[config.mk]
export PLATFORM = asap7
export DESIGN_NAME = txsrc_sched_flat
export DESIGN_NICKNAME = d
export VERILOG_FILES = /design/src/rtl/txsrc_sched_pkg.sv /design/src/rtl/txsrc_sched_if.sv /design/src/rtl/txsrc_sched_bitcounter.sv /design/src/rtl/txsrc_sched.sv /design/src/flat_wrapper.sv
export SDC_FILE = /design/constraint.sdc
export NUM_CORES = 1
export LEC_CHECK = 0
export BUFFER_PORTS_ARGS = -buffer_cell BUFx4_ASAP7_75t_R
export CAP_MARGIN = 15
export CORE_MARGIN = 1
export CORE_UTILIZATION = 58
export CORNER = TC
export DETAILED_ROUTE_END_ITERATION = 12
export PLACE_DENSITY = 0.92
export SLEW_MARGIN = 0
export SYNTH_ARGS = -nofsm -noshare
export SYNTH_HDL_FRONTEND = slang
export SYNTH_SLANG_ARGS = --single-unit
[constraint.sdc]
# times in ps, capacitances in fF
create_clock -name clk -period 510 [get_ports clk]
set_input_delay 25.5 -clock clk [delete_from_list [all_inputs] [get_ports clk]]
set_output_delay 25.5 -clock clk [all_outputs]
set_load 5 [all_outputs]
[src/rtl/txsrc_sched_pkg.sv]
`default_nettype none
// ============================================================================
//  Module      : tag_txsrc_pkg
//  Description : Shared definitions for the transmit bit-source scheduler:
//                source codes, scheduler state encoding, default sizes and a
//                source-code to one-hot helper.
//  Revision    : 1.0  initial release
// ============================================================================
package tag_txsrc_pkg;

    // Default plan geometry: four segments, 8-bit segment lengths
    localparam int NSEG_DEFAULT = 4;
    localparam int LENW_DEFAULT = 8;

    // Transmit bit source codes
    localparam logic [1:0] BITSRC_RNG  = 2'd0;
    localparam logic [1:0] BITSRC_EPC  = 2'd1;
    localparam logic [1:0] BITSRC_READ = 2'd2;
    localparam logic [1:0] BITSRC_UID  = 2'd3;

    // Scheduler state encoding
    typedef enum logic [1:0] {
        IDLE = 2'd0,
        RUN  = 2'd1,
        DONE = 2'd2
    } state_t;

    // One-hot strobe lane for a given source code
    function automatic logic [3:0] src_onehot(input logic [1:0] code);
        logic [3:0] v;
        v = 4'b0000;
        case (code)
            BITSRC_RNG:  v = 4'b0001;
            BITSRC_EPC:  v = 4'b0010;
            BITSRC_READ: v = 4'b0100;
            BITSRC_UID:  v = 4'b1000;
        endcase
        return v;
    endfunction

endpackage
`default_nettype wire

[src/rtl/txsrc_sched_if.sv]
`default_nettype none
// ============================================================================
//  Module      : txsrc_sched_if
//  Description : Bundle between the controller / bit sources / sequencer and
//                the transmit source scheduler.
//                master : drives plan, start/abort, strobe, source bits/done
//                slave  : the scheduler; drives src_clk, tx_bit, tx_done,
//                         sel, seg_idx, busy
//  Revision    : 1.0  initial release
// ============================================================================
interface txsrc_sched_if #(
    parameter int NSEG = tag_txsrc_pkg::NSEG_DEFAULT,
    parameter int LENW = tag_txsrc_pkg::LENW_DEFAULT
) ();

    logic                   start;
    logic                   abort;
    logic [2*NSEG-1:0]      seg_src;
    logic [LENW*NSEG-1:0]   seg_len;
    logic [1:0]             seg_last;
    logic                   tx_bit_stb;
    logic [3:0]             src_bit;
    logic [3:0]             src_done;
    logic [3:0]             src_clk;
    logic                   tx_bit;
    logic                   tx_done;
    logic [1:0]             sel;
    logic [1:0]             seg_idx;
    logic                   busy;

    modport master (
        output start, abort, seg_src, seg_len, seg_last, tx_bit_stb,
               src_bit, src_done,
        input  src_clk, tx_bit, tx_done, sel, seg_idx, busy
    );

    modport slave (
        input  start, abort, seg_src, seg_len, seg_last, tx_bit_stb,
               src_bit, src_done,
        output src_clk, tx_bit, tx_done, sel, seg_idx, busy
    );

endinterface
`default_nettype wire

[src/rtl/txsrc_sched_bitcounter.sv]
`default_nettype none
// ============================================================================
//  Module      : seg_bitcounter
//  Description : Per-segment bit counter with synchronous clear, increment and
//                terminal-count detect. o_tc is high on the increment that
//                brings the count equal to i_len.
//  Ports       : clk, reset (async, active-high)
//                i_clr  - clear to zero (wins over i_inc)
//                i_inc  - count one forwarded bit
//                i_len  - segment length to compare against
//                o_tc   - this increment completes the segment
//  Revision    : 1.0  initial release
// ============================================================================
module seg_bitcounter
    import tag_txsrc_pkg::*;
#(
    parameter int LENW = LENW_DEFAULT
) (
    input  wire logic            clk,
    input  wire logic            reset,
    input  wire logic            i_clr,
    input  wire logic            i_inc,
    input  wire logic [LENW-1:0] i_len,
    output logic                 o_tc
);

    logic [LENW-1:0] r_count;
    logic [LENW-1:0] w_count_inc;

    assign w_count_inc = r_count + {{(LENW-1){1'b0}}, 1'b1};

    // Compare the post-increment value so the ending strobe is flagged in
    // the same cycle it is forwarded.
    assign o_tc = i_inc && (w_count_inc == i_len);

    always_ff @(posedge clk or posedge reset) begin
        if (reset) begin
            r_count <= '0;
        end else if (i_clr) begin
            r_count <= '0;
        end else if (i_inc) begin
            r_count <= w_count_inc;
        end
    end

endmodule
`default_nettype wire

[src/rtl/txsrc_sched.sv]
`default_nettype none
// ============================================================================
//  Module      : txsrc_sched
//  Description : Plays up to four transmit segments (each from RNG, EPC, READ
//                or UID) back-to-back into the sequencer. Segments are either
//                counted (fixed bit length) or open (run until the source
//                reports done).
//  Ports       : clk   - system clock
//                reset - asynchronous active-high reset
//                bus   - txsrc_sched_if.slave: plan, start/abort, sequencer
//                        strobe, source bits/done in; source strobes, tx_bit,
//                        tx_done, sel, seg_idx, busy out
//  Revision    : 1.0  initial release
// ============================================================================
module txsrc_sched
    import tag_txsrc_pkg::*;
#(
    parameter int NSEG = NSEG_DEFAULT,
    parameter int LENW = LENW_DEFAULT
) (
    input  wire logic    clk,
    input  wire logic    reset,
    txsrc_sched_if.slave bus
);

    state_t                 r_state;
    logic [2*NSEG-1:0]      r_seg_src;
    logic [LENW*NSEG-1:0]   r_seg_len;
    logic [1:0]             r_seg_last;
    logic [1:0]             r_seg_idx;
    logic [1:0]             r_sel;
    logic                   r_busy;
    logic                   r_tx_done;
    logic                   r_pending;

    logic [1:0]             w_src_arr [NSEG];
    logic [LENW-1:0]        w_len_arr [NSEG];
    logic [LENW-1:0]        w_cur_len;
    logic [1:0]             w_idx_nxt;
    logic                   w_run;
    logic                   w_open;
    logic                   w_open_end;
    logic                   w_req;
    logic                   w_fwd;
    logic                   w_cnt_inc;
    logic                   w_tc;
    logic                   w_seg_end;
    logic                   w_accept;
    logic                   w_cnt_clr;

    // Unpack the latched plan into per-segment fields
    for (genvar k = 0; k < NSEG; k++) begin : g_unpack
        assign w_src_arr[k] = r_seg_src[2*k +: 2];
        assign w_len_arr[k] = r_seg_len[LENW*k +: LENW];
    end

    assign w_cur_len = w_len_arr[r_seg_idx];
    assign w_idx_nxt = r_seg_idx + 2'd1;
    assign w_run     = (r_state == RUN);
    assign w_open    = (w_cur_len == '0);

    // An open segment ends on the first cycle its source reports done; any
    // strobe arriving in that cycle is withheld and replayed next cycle.
    assign w_open_end = w_run && w_open && bus.src_done[r_sel];
    assign w_req      = bus.tx_bit_stb | r_pending;
    assign w_fwd      = w_run && w_req && !w_open_end;
    assign w_cnt_inc  = w_fwd && !w_open;
    assign w_seg_end  = w_open_end || (w_cnt_inc && w_tc);

    // start is only honoured outside RUN, and never together with abort
    assign w_accept  = bus.start && !bus.abort && (r_state != RUN);
    assign w_cnt_clr = bus.abort || w_accept || w_seg_end;

    seg_bitcounter #(
        .LENW (LENW)
    ) u_bitcnt (
        .clk   (clk),
        .reset (reset),
        .i_clr (w_cnt_clr),
        .i_inc (w_cnt_inc),
        .i_len (w_cur_len),
        .o_tc  (w_tc)
    );

    assign bus.src_clk = w_fwd ? src_onehot(r_sel) : 4'b0000;
    assign bus.tx_bit  = w_run & bus.src_bit[r_sel];
    assign bus.tx_done = r_tx_done;
    assign bus.sel     = r_sel;
    assign bus.seg_idx = r_seg_idx;
    assign bus.busy    = r_busy;

    always_ff @(posedge clk or posedge reset) begin
        if (reset) begin
            r_state    <= IDLE;
            r_seg_src  <= '0;
            r_seg_len  <= '0;
            r_seg_last <= 2'd0;
            r_seg_idx  <= 2'd0;
            r_sel      <= BITSRC_RNG;
            r_busy     <= 1'b0;
            r_tx_done  <= 1'b0;
            r_pending  <= 1'b0;
        end else if (bus.abort) begin
            r_state   <= IDLE;
            r_seg_idx <= 2'd0;
            r_sel     <= BITSRC_RNG;
            r_busy    <= 1'b0;
            r_tx_done <= 1'b0;
            r_pending <= 1'b0;
        end else begin
            case (r_state)
                IDLE, DONE: begin
                    if (bus.start) begin
                        r_seg_src  <= bus.seg_src;
                        r_seg_len  <= bus.seg_len;
                        r_seg_last <= bus.seg_last;
                        r_seg_idx  <= 2'd0;
                        r_sel      <= bus.seg_src[1:0];
                        r_busy     <= 1'b1;
                        r_tx_done  <= 1'b0;
                        r_pending  <= 1'b0;
                        r_state    <= RUN;
                    end
                end
                RUN: begin
                    if (w_seg_end) begin
                        if (r_seg_idx == r_seg_last) begin
                            // Final segment: a withheld strobe has nowhere to go
                            r_state   <= DONE;
                            r_tx_done <= 1'b1;
                            r_pending <= 1'b0;
                        end else begin
                            r_seg_idx <= w_idx_nxt;
                            r_sel     <= w_src_arr[w_idx_nxt];
                            r_pending <= w_open_end && w_req;
                        end
                    end else begin
                        // Any pending strobe was forwarded this cycle
                        r_pending <= 1'b0;
                    end
                end
                default: begin
                    r_state <= IDLE;
                end
            endcase
        end
    end

endmodule
`default_nettype wire

[src/flat_wrapper.sv]
// flat-port wrapper written by rule: the top's interface ports become plain ports
module txsrc_sched_flat import tag_txsrc_pkg::*;
#(
    parameter int NSEG = NSEG_DEFAULT,
    parameter int LENW = LENW_DEFAULT
)
  (clk, reset, bus_start, bus_abort, bus_seg_src, bus_seg_len, bus_seg_last, bus_tx_bit_stb, bus_src_bit, bus_src_done, bus_src_clk, bus_tx_bit, bus_tx_done, bus_sel, bus_seg_idx, bus_busy);
  txsrc_sched_if #(.NSEG(NSEG), .LENW(LENW)) bus_i ();
  input  wire logic clk;
  input  wire logic reset;
  input wire logic [$bits(bus_i.start)-1:0] bus_start;
  input wire logic [$bits(bus_i.abort)-1:0] bus_abort;
  input wire logic [$bits(bus_i.seg_src)-1:0] bus_seg_src;
  input wire logic [$bits(bus_i.seg_len)-1:0] bus_seg_len;
  input wire logic [$bits(bus_i.seg_last)-1:0] bus_seg_last;
  input wire logic [$bits(bus_i.tx_bit_stb)-1:0] bus_tx_bit_stb;
  input wire logic [$bits(bus_i.src_bit)-1:0] bus_src_bit;
  input wire logic [$bits(bus_i.src_done)-1:0] bus_src_done;
  output wire logic [$bits(bus_i.src_clk)-1:0] bus_src_clk;
  output wire logic [$bits(bus_i.tx_bit)-1:0] bus_tx_bit;
  output wire logic [$bits(bus_i.tx_done)-1:0] bus_tx_done;
  output wire logic [$bits(bus_i.sel)-1:0] bus_sel;
  output wire logic [$bits(bus_i.seg_idx)-1:0] bus_seg_idx;
  output wire logic [$bits(bus_i.busy)-1:0] bus_busy;
  assign bus_i.start = bus_start;
  assign bus_i.abort = bus_abort;
  assign bus_i.seg_src = bus_seg_src;
  assign bus_i.seg_len = bus_seg_len;
  assign bus_i.seg_last = bus_seg_last;
  assign bus_i.tx_bit_stb = bus_tx_bit_stb;
  assign bus_i.src_bit = bus_src_bit;
  assign bus_i.src_done = bus_src_done;
  assign bus_src_clk = bus_i.src_clk;
  assign bus_tx_bit = bus_i.tx_bit;
  assign bus_tx_done = bus_i.tx_done;
  assign bus_sel = bus_i.sel;
  assign bus_seg_idx = bus_i.seg_idx;
  assign bus_busy = bus_i.busy;
  txsrc_sched #(.NSEG(NSEG), .LENW(LENW)) u_core (.clk(clk), .reset(reset), .bus(bus_i));
endmodule
==> results of run 1 <==
==> worst paths after layout <==
path / to / start / slack, ps / cells after the start
setup / recovery: bus_src_clk[0] / u_core.bus.seg_idx[0] / 14 / 9
hold / removal: u_core.r_seg_len[5] / bus_seg_len[5] / 4 / 3
setup reg to reg: u_core.u_bitcnt.r_count[3] / u_core.bus.seg_idx[0] / 46 / 9
hold reg to reg: u_core.r_seg_src[5] / u_core.r_seg_src[5] / 70 / 2
max in group asynchronous: u_core.u_bitcnt.r_count[2] / reset / 431 / 2
min in group asynchronous: u_core.r_seg_src[6] / reset / 22 / 2
==> timing repair <==
| item | 4_1_cts | 5_1_grt |
|---|---|---|
| endpoints found under the hold margin | 31 | 31 |
| hold buffers | 31 | 31 |
| setup buffers | 0 | 0 |
==> metrics by stage <==
step | utilization | hold slack [ps] | worst slack [ps] | power [mW]
2_1_floorplan | - | 36.2 | 97.6 | 0.274
3_3_place_gp | 0.695 | 60.1 | 64.7 | 0.295
3_5_place_dp | 0.695 | 60.2 | 56.2 | 0.298
4_1_cts | 0.735 | 0.346 | 15.7 | 0.386
5_1_grt | 0.760 | -1.65 | 1.03 | 0.404
6_report | 0.760 | 3.64 | 13.6 | 0.392
==> synth_stat cells, drive strengths merged <==
cell       number  area (um^2)
AO22            1        0.131
INV            34         1.52
NOR2           12         1.05
AO211           2        0.467
AO33            1        0.146
AND4            4        0.408
BUF            24         2.42
OR5             2        0.233
AND2           16         1.40
OR4             6        0.612
AOI21           5        0.583
XNOR2          11         1.76
AND3           11        0.962
NAND2          53         4.69
AO21           18         1.59
DFFASRHQN      59         22.4
TIEHI           1       0.0437
OAI21          13         1.52
OR3            13         1.14
AO221           1        0.146
OR2            20         1.75
OA21           48         4.90
NOR3            2        0.321
OA211          25         2.92
XOR2            2        0.321
==> layout by cell type, fill, tap and decap left out, types with 3 or more instances in the layout <==
cell type | netlist | final
BUFx2 | 16 | 72
BUFx4 | 0 | 65
DFFASRHQNx1 | 59 | 59
TIEHIx1 | 1 | 59
NAND2x1 | 52 | 52
OA21x2 | 48 | 48
INVx1 | 33 | 32
OA211x2 | 25 | 25
OR2x2 | 20 | 20
AO21x1 | 17 | 17
AND2x2 | 16 | 16
OR3x1 | 13 | 13
OAI21x1 | 13 | 13
NOR2x1 | 12 | 12
XNOR2x2 | 11 | 11
AND3x1 | 11 | 11
OR4x1 | 6 | 6
AOI21x1 | 5 | 5
AND4x1 | 4 | 4
INVx3 | 1 | 3
BUFx3 | 2 | 3
==> cell families (layout without fill, tap and decap cells) <==
kind of cell	after synthesis	after routing	synth area share
flip-flops	59	59	0.419
XOR/XNOR	13	13	0.0390
other	1	59	0.000819
AO/OA/AOI/OAI	114	114	0.232
AND/OR/NAND/NOR	139	139	0.235
buffers and inverters	58	182	0.0737
==> flip-flops by register name (all words and copies together), names as in the netlist <==
name / count
u_core.r_seg_len: 32
u_core.bus.busy: 1
u_core.r_seg_src: 8
u_core.bus.tx_done: 1
u_core.bus.seg_idx: 2
u_core.r_pending: 1
u_core.u_bitcnt.r_count: 8
u_core.r_seg_last: 2
u_core.r_state: 2
u_core.bus.sel: 2
==> critical path: cells and delay by family (launching register included) <==
kind	cells	cell delay [ps]
AND/OR/NAND/NOR	5	153
flip-flops	1	97
AO/OA/AOI/OAI	2	89
buffers and inverters	2	67
==> power groups by stage <==
| stage | Sequential, mW | Combinational (mW) | Clock (mW) |
|---|---|---|---|
| 5_1_grt | 0.158 | 0.154 | 0.0924 |
| 4_1_cts | 0.157 | 0.142 | 0.0876 |
| 3_5_place_dp | 0.161 | 0.137 | 0 |
| 3_3_place_gp | 0.160 | 0.135 | 0 |
| 2_1_floorplan | 0.156 | 0.118 | 0 |
| 6_report | 0.157 | 0.147 | 0.0875 |
==> routing by layer <==
metal / wire length, um / vias to the layer above / track usage
M7: 0 / - / 0
M6: 0 / 0 / 0
M5: 58 / 0 / 0.0334
M4: 129 / 56 / 0.0310
M3: 565 / 319 / 0.202
M2: 367 / 2228 / 0.218
M1: - / 1590 / -
==> layout make-up <==
class                           count  area, um^2  area share
Timing Repair Buffer              132        11.7       0.171
Inverter                           34        1.53      0.0223
Clock buffer                       11       0.933      0.0136
Clock inverter                      5       0.437     0.00637
Sequential cell                    59        22.4       0.326
Tie cell                           59        2.58      0.0376
Multi-Input combinational cell    266        27.0       0.394
Tap cell                           70        2.04      0.0297
==> results.yml, run 1 <==
sta:
  period_share: 0.973
  setup_viol: 0
  fin_crit_ps: 496
  worst_slew_pin_slew_ps: 257
  finalHoldViolCount: 0
  finalSetupTns_ps: 0
  rsz0062_at_grt: "no"
  slew-limit-headroom: 0.198
  finClkSkew_ps: 7.36
  maxSlewViolCount: 0
  max_freq_mhz: 2010
power:
  p_clk_frac: 0.223
  p_comb_frac: 0.375
  p_sw_mw: 0.140
  intPower_mw: 0.251
  power.share.switching: 0.358
  leakagePower_nw: 51.7
  powerDensity_mw_per_mm2: 5710
  p_seq_frac: 0.401
  peakVddDrop_uv: 2100
critical_path:
  worstSetupEndpointType: "output pin"
  cp.required_ps: 485
  cp.arrival_ps: 471
  cp_max_fo: 11
  critPathKind: "reg2out"
  start_kind: "flop"
  slowest_delay_ps: 97
  path_cells: "BUFx6f -> NAND2x1 -> OA211x2 -> OR4x1 -> OR3x1 -> OR4x1 -> OA211x2 -> AND3x1 -> BUFx4"
  cpMaxStageDelayCell: "DFFASRHQNx1"
job:
  drv_cap: 0
detailed_routing:
  antenna_left: 0
  wirelength_um: 1120
  avgViaCountPerCell: 6.59
  drc: 0
  firstDrtPassIters: 4
  wl_per_cell_um: 1.76
  vias: 4193
  drtIter0Drc: 101
placed_design:
  placed_cell_area_um2: 62.8
  gp_congestion: 0.629
  hpwl_um: 786
  io_buffers: 65
  dp_cells: 558
cells_and_area:
  fillCellCount: 405
  nets: 616
  instances_no_fill: 636
  drive_gt1_frac: 0.489
  finalInstanceArea_um2: 68.6
  area_growth_pct: 28.6
  antenna_cells: 0
global_routing:
  overflow: 0
  grt_start_max_net_pins: 70
  grt_util_all_layers: 0.0989
  grt_first_pass_wirelength_um: 1750
  grt_pass1_vias: 3765
synth:
  synth_cell_type_count: 32
  syn_inst: 384
  yosysWarnings: 1
  synth_area_um2: 53.4
  yosysSeqAreaShare: 0.419
  ys_seq_elements: 59
  syn_area_per_cell_um2: 0.139
worst_hold_path:
  hold_path.class: "in2reg"
clock_tree:
  clk_path_buf_depth: 2
  clock-sinks: 59
  cts_tree: "built"
  cts.clk_slew.worst_paths_ps: 32
  cts_max_level: 3
  cts_buffers: 9
  root_buffer: "BUFx2"
  cts.repair.resized: 0
  clk_latency_ps: 64
outcome:
  status: "finished clean"
floorplanning:
  placementRows: 35
  die-area_um2: 134
  die_height_um: 11.6
  die_w_um: 11.6
  coreArea_um2: 90.3
  io_pins: 66
  start_util: 0.591
Note: power is estimated with default switching activity, not from simulation.
==> inputs of run 2 (changes only) <==
==> constraint.sdc (replaced) <==
# times in ps, capacitances in fF
create_clock -name clk -period 510 [get_ports clk]
set_input_delay 51 -clock clk [delete_from_list [all_inputs] [get_ports clk]]
set_output_delay 51 -clock clk [all_outputs]
set_load 5 [all_outputs]
==> run 2 against run 1 <==
Effect of this change: via count fell by 10%; non-clock buffer count down 62; die area stayed put; hold slack better by 8.4 ps; sequential power is essentially flat; count of clock-buffer cells in the layout up 3; critical path depth down 1; register-to-register slack improved by 21 ps; first-iteration DRC count is 14% higher; critical path type unchanged.
==> results.yml, run 2 (synthesis gave the netlist of run 1 again) <==
cells_and_area:
  drive_gt1_frac: 0.427
  final_cell_mix: "65 x BUFx4, 59 x DFFASRHQNx1, 59 x TIEHIx1"
  top_regs: "u_core.r_seg_len x32, u_core.r_seg_src x8, u_core.u_bitcnt.r_count x8"
  antenna_cells: 0
  top_register: "u_core.r_seg_len"
  layout_commonest_cell: "BUFx4"
  instances_no_fill: 574
  largest_reg_flops: 32
  fillCellCount: 442
  nets: 554
  area_growth_pct: 20.5
  final_util: 0.712
floorplanning:
  die-area_um2: 134
  start_util: 0.591
  io_pins: 66
  placementRows: 35
  die_w_um: 11.6
  coreArea_um2: 90.3
  die_height_um: 11.6
critical_path:
  path_cells: "INVx1 -> OA211x2 -> OR4x1 -> OR3x1 -> OR4x1 -> OA211x2 -> AND3x1 -> BUFx4"
  cp.required_ps: 459
  critPathKind: "reg2out"
  cpMaxStageDelayCell: "DFFASRHQNx1"
  slowest_delay_ps: 64
  cp.arrival_ps: 444
  path_buf_inv: 2
  cp_max_fo: 13
  worstSetupEndpointType: "output pin"
  worst_path_dominant_cell_family: "simple AND/OR/NAND/NOR gates"
  start_kind: "flop"
detailed_routing:
  m4_length_um: 116
  drtIter0Drc: 115
  firstDrtPassIters: 4
  avgViaCountPerCell: 6.58
  wirelength_um: 984
  drc: 0
  wl_m2_um: 356
  vias: 3775
  wl_per_cell_um: 1.71
  antenna_left: 0
  wl_m3_um: 468
sta:
  finalHoldViolCount: 0
  fin_crit_ps: 495
  setup_viol: 0
  setup_slack_ps: 14.6
  slew-limit-headroom: 0.198
  max_freq_mhz: 2020
  finClkSkew_ps: 6.31
  finalSetupTns_ps: 0
  period_share: 0.971
  rsz0062_at_grt: "no"
  maxSlewViolCount: 0
  worst_slew_pin_slew_ps: 257
  fin_hold_ws_ps: 12.1
placed_design:
  io_buffers: 65
  dp_cells: 558
  place_ws_ps: 73.8
  gp_congestion: 0.603
  hpwl_um: 759
clock_tree:
  clock-sinks: 59
  cts.repair.resized: 0
  cts_max_level: 3
  cts_tree: "built"
  clk_path_buf_depth: 2
  postCtsSetupBuffers: 0
  root_buffer: "BUFx2"
  cts_buffers: 9
  clk_latency_ps: 62
  postCtsHoldBufs: 0
  cts.clk_slew.worst_paths_ps: 33
global_routing:
  grt_start_max_net_pins: 70
  grt_pass1_vias: 3580
  overflow: 0
  grt_first_pass_wirelength_um: 1660
  grt_util_all_layers: 0.0936
power:
  leakagePower_nw: 47.8
  powerDensity_mw_per_mm2: 6160
  peakVddDrop_uv: 2160
job:
  drv_cap: 0
worst_hold_path:
  hold_path.class: "in2reg"
outcome:
  status: "finished clean"
## run 2: cell types whose count changed in the layout (fill, tap and decap cells not counted)
cell    change
BUFx10      +2
BUFx2      -62
BUFx3       +1
BUFx4f      +1
BUFx6f      -2
BUFx8       +1
INVx3       -1
INVx4       -1
INVx6       -1
## run 2: final cells by class
| class | count | area, um^2 | share of cell area |
|---|---|---|---|
| Timing Repair Buffer | 70 | 7.10 | 0.110 |
| Multi-Input combinational cell | 266 | 27.0 | 0.420 |
| Clock inverter | 2 | 0.160 | 0.00249 |
| Inverter | 34 | 1.53 | 0.0238 |
| Sequential cell | 59 | 22.4 | 0.348 |
| Tie cell | 59 | 2.58 | 0.0401 |
| Tap cell | 70 | 2.04 | 0.0317 |
| Clock buffer | 14 | 1.52 | 0.0236 |
## run 2: final timing paths
path                                        from                          to  slack (ps)  cells after the start
setup / recovery           u_core.bus.seg_idx[1]              bus_src_clk[0]          15                      8
hold / removal                    bus_seg_src[7]         u_core.r_seg_src[7]          12                      2
setup reg to reg           u_core.bus.seg_idx[0]  u_core.u_bitcnt.r_count[3]          67                      9
hold reg to reg              u_core.r_seg_src[3]         u_core.r_seg_src[3]          70                      2
max in group asynchronous                  reset  u_core.u_bitcnt.r_count[4]         401                      2
min in group asynchronous                  reset         u_core.r_seg_src[6]          49                      2
## run 2: stage by stage
| stage | cell area [um^2] | power (mW) |
|---|---|---|
| finish | 64.3 | 0.397 |
| global route | 64.3 | 0.410 |
| CTS | 64.3 | 0.397 |
| detailed placement | 62.6 | 0.297 |
| global placement | 62.6 | 0.294 |
| floorplan | 55.9 | 0.274 |
## run 2: per-layer routing
layer  part of all wire  vias to the layer above  global-route usage
M1                    -                     1466                   -
M2                 0.36                     2019               0.223
M3                 0.48                      249               0.175
M4                 0.12                       41              0.0310
M5                0.044                        0              0.0340
M6                    0                        0                   0
M7                    0                        -                   0
## run 2: worst register-to-register path, stage delays in order, from the launching register on
cell         delay, ps
DFFASRHQNx1         67
BUFx4f              39
NAND2x1             22
OA211x2             35
OR4x1               24
NOR3x1              20
AO221x1             50
OR5x1               79
OA211x2             59
OA211x2             42
## run 2: report_power, final
| part | leakage [nW] | internal [mW] | switching (mW) | total, mW |
|---|---|---|---|---|
| Clock | 2.02 | 0.0522 | 0.0500 | 0.102 |
| Sequential | 10.5 | 0.140 | 0.0156 | 0.156 |
| Combinational | 35.3 | 0.0722 | 0.0663 | 0.139 |
==> inputs of run 3 (changes only) <==
--- a/config.mk
+++ b/config.mk
@@ -5,12 +5,13 @@
 export SDC_FILE = /design/constraint.sdc
 export NUM_CORES = 1
 export LEC_CHECK = 0
-export BUFFER_PORTS_ARGS = -buffer_cell BUFx4_ASAP7_75t_R
+export BUFFER_PORTS_ARGS = -buffer_cell BUFx2_ASAP7_75t_R
 export CAP_MARGIN = 15
 export CORE_MARGIN = 1
 export CORE_UTILIZATION = 58
 export CORNER = TC
 export DETAILED_ROUTE_END_ITERATION = 12
+export HOLD_SLACK_MARGIN = 6.0
 export PLACE_DENSITY = 0.92
 export SLEW_MARGIN = 0
 export SYNTH_ARGS = -nofsm -noshare
==> run 3 against run 2 <==
Effect of this change: register-to-register slack lost 5 ps; clock skew grew 0.42 ps; highest routed layer unchanged; critical endpoint is now bus_src_clk[2]; critical path depth is the same; critical path type unchanged.
==> results.yml, run 3 (synthesis gave the netlist of run 1 again) <==
floorplanning:
  placementRows: 35
  coreArea_um2: 90.3
  io_pins: 66
  die-area_um2: 134
  die_height_um: 11.6
  die_w_um: 11.6
  start_util: 0.591
clock_tree:
  clk_latency_ps: 64
  cts.clk_slew.worst_paths_ps: 32
  clock-sinks: 59
  cts_max_level: 3
  cts_tree: "built"
  root_buffer: "BUFx2"
  cts_buffers: 9
  clk_path_buf_depth: 2
global_routing:
  grt_start_max_net_pins: 70
  grt_util_all_layers: 0.0958
  m4_usage: 0.0278
  grt_pass1_vias: 3703
  m2_usage: 0.216
  use_m3: 0.188
  busiest_layer: "M2"
  overflow: 0
  grt_first_pass_wirelength_um: 1690
critical_path:
  path_buf_inv: 2
  critPathKind: "reg2out"
  slowest_delay_ps: 64
  worstSetupEndpointType: "output pin"
  cp_max_fo: 13
  cpMaxStageDelayCell: "DFFASRHQNx1"
  worst_path_dominant_cell_family: "simple AND/OR/NAND/NOR gates"
  cp.arrival_ps: 448
  path_cells: "INVx1 -> OA211x2 -> OR4x1 -> OR3x1 -> OR4x1 -> OA211x2 -> AND3x1 -> BUFx2"
  start_kind: "flop"
  cp.required_ps: 459
power:
  peakVddDrop_uv: 1670
  powerDensity_mw_per_mm2: 6100
  p_clk_frac: 0.254
  p_seq_frac: 0.397
  power.share.switching: 0.341
  leakagePower_nw: 46.0
  intPower_mw: 0.259
  p_comb_frac: 0.349
  p_sw_mw: 0.134
sta:
  finalSetupTns_ps: 0
  finClkSkew_ps: 6.72
  max_freq_mhz: 2000
  fin_hold_ws_ps: 16.1
  finalHoldViolCount: 0
  slew-limit-headroom: 0.207
  maxSlewViolCount: 0
  period_share: 0.978
  fin_crit_ps: 499
  rsz0062_at_grt: "no"
  setup_viol: 0
  worst_slew_pin_slew_ps: 254
cells_and_area:
  fillCellCount: 453
  top_regs: "u_core.r_seg_len x32, u_core.r_seg_src x8, u_core.u_bitcnt.r_count x8"
  final_cell_mix: "101 x BUFx2, 59 x DFFASRHQNx1, 59 x TIEHIx1"
  antenna_cells: 0
  top_register: "u_core.r_seg_len"
  drive_gt1_frac: 0.455
  area_growth_pct: 20.6
  nets: 581
  layout_commonest_cell: "BUFx2"
  largest_reg_flops: 32
detailed_routing:
  vias: 3976
  antenna_left: 0
  drc: 0
  wl_per_cell_um: 1.70
  avgViaCountPerCell: 6.63
  wl_m2_um: 368
  wirelength_um: 1020
  m4_length_um: 112
  drtIter0Drc: 107
  firstDrtPassIters: 4
  wl_m3_um: 489
placed_design:
  io_buffers: 65
  hpwl_um: 760
  gp_congestion: 0.593
outcome:
  status: "finished clean"
worst_hold_path:
  hold_path.class: "in2reg"
job:
  drv_cap: 0
## run 3: cell count changes in the layout (fill, tap and decap cells not counted), sizes merged
cell / before / now
BUF: 84 / 110
## run 3: tightest hold or removal path: cells and delay by family
family          cells  cell delay (ps)
compound gates      1               24
buf+inv             1               16
simple gates        1                9
## run 3: power groups by stage
stage / combinational [mW] / clock, mW / sequential [mW]
finish: 0.137 / 0.0997 / 0.156
global placement: 0.129 / 0 / 0.159
floorplan: 0.118 / 0 / 0.156
CTS: 0.136 / 0.100 / 0.156
global route: 0.143 / 0.105 / 0.157
detailed placement: 0.132 / 0 / 0.159
## run 3: worst paths after layout
kind | slack [ps] | end | depth (start not counted) | from
max | 11 | bus_src_clk[2] | 8 | u_core.bus.seg_idx[1]
min | 16 | u_core.r_state[1] | 3 | bus_start
max reg2reg | 62 | u_core.u_bitcnt.r_count[3] | 9 | u_core.bus.seg_idx[0]
min reg2reg | 69 | u_core.r_seg_src[1] | 2 | u_core.r_seg_src[1]
max in group asynchronous | 417 | u_core.r_seg_len[22] | 2 | reset
min in group asynchronous | 42 | u_core.r_seg_src[6] | 2 | reset
## run 3: metrics by stage
| stage | setup slack, ps | instances | instance area (um^2) | power, mW | utilization |
|---|---|---|---|---|---|
| global placement | 69.6 | 558 | 60.7 | 0.288 | 0.672 |
| detailed placement | 60.1 | 558 | 60.7 | 0.291 | 0.672 |
| global route | 0.125 | 600 | 64.4 | 0.406 | 0.713 |
| CTS | 0.702 | 596 | 64.0 | 0.391 | 0.709 |
| floorplan | 97.6 | 442 | 55.9 | 0.274 | - |
| finish | 11.2 | 600 | 64.4 | 0.393 | 0.713 |
## run 3: repair_timing
item | CTS | global route
setup buffers | 0 | 0
setup endpoints to repair | 0 | 4
gates resized for setup | 0 | 4
hold endpoints to repair | 23 | 4
hold buffers | 23 | 4
## run 3: routing by layer
layer,share of wire,vias to the layer above
M5,0.048,0
M2,0.36,2133
M4,0.11,54
M3,0.48,270
M1,-,1519
M6,0,0
M7,0,-
## run 3: area by class of cell
cell class,instances,area [um^2],share of cell area
multi-input combinational,266,27.0,0.420
sequential,59,22.4,0.347
timing repair buffer,97,7.20,0.112
tie,59,2.58,0.0401
tap,70,2.04,0.0317
inverter,34,1.53,0.0238
clock buffer,13,1.41,0.0220
clock inverter,2,0.190,0.00294
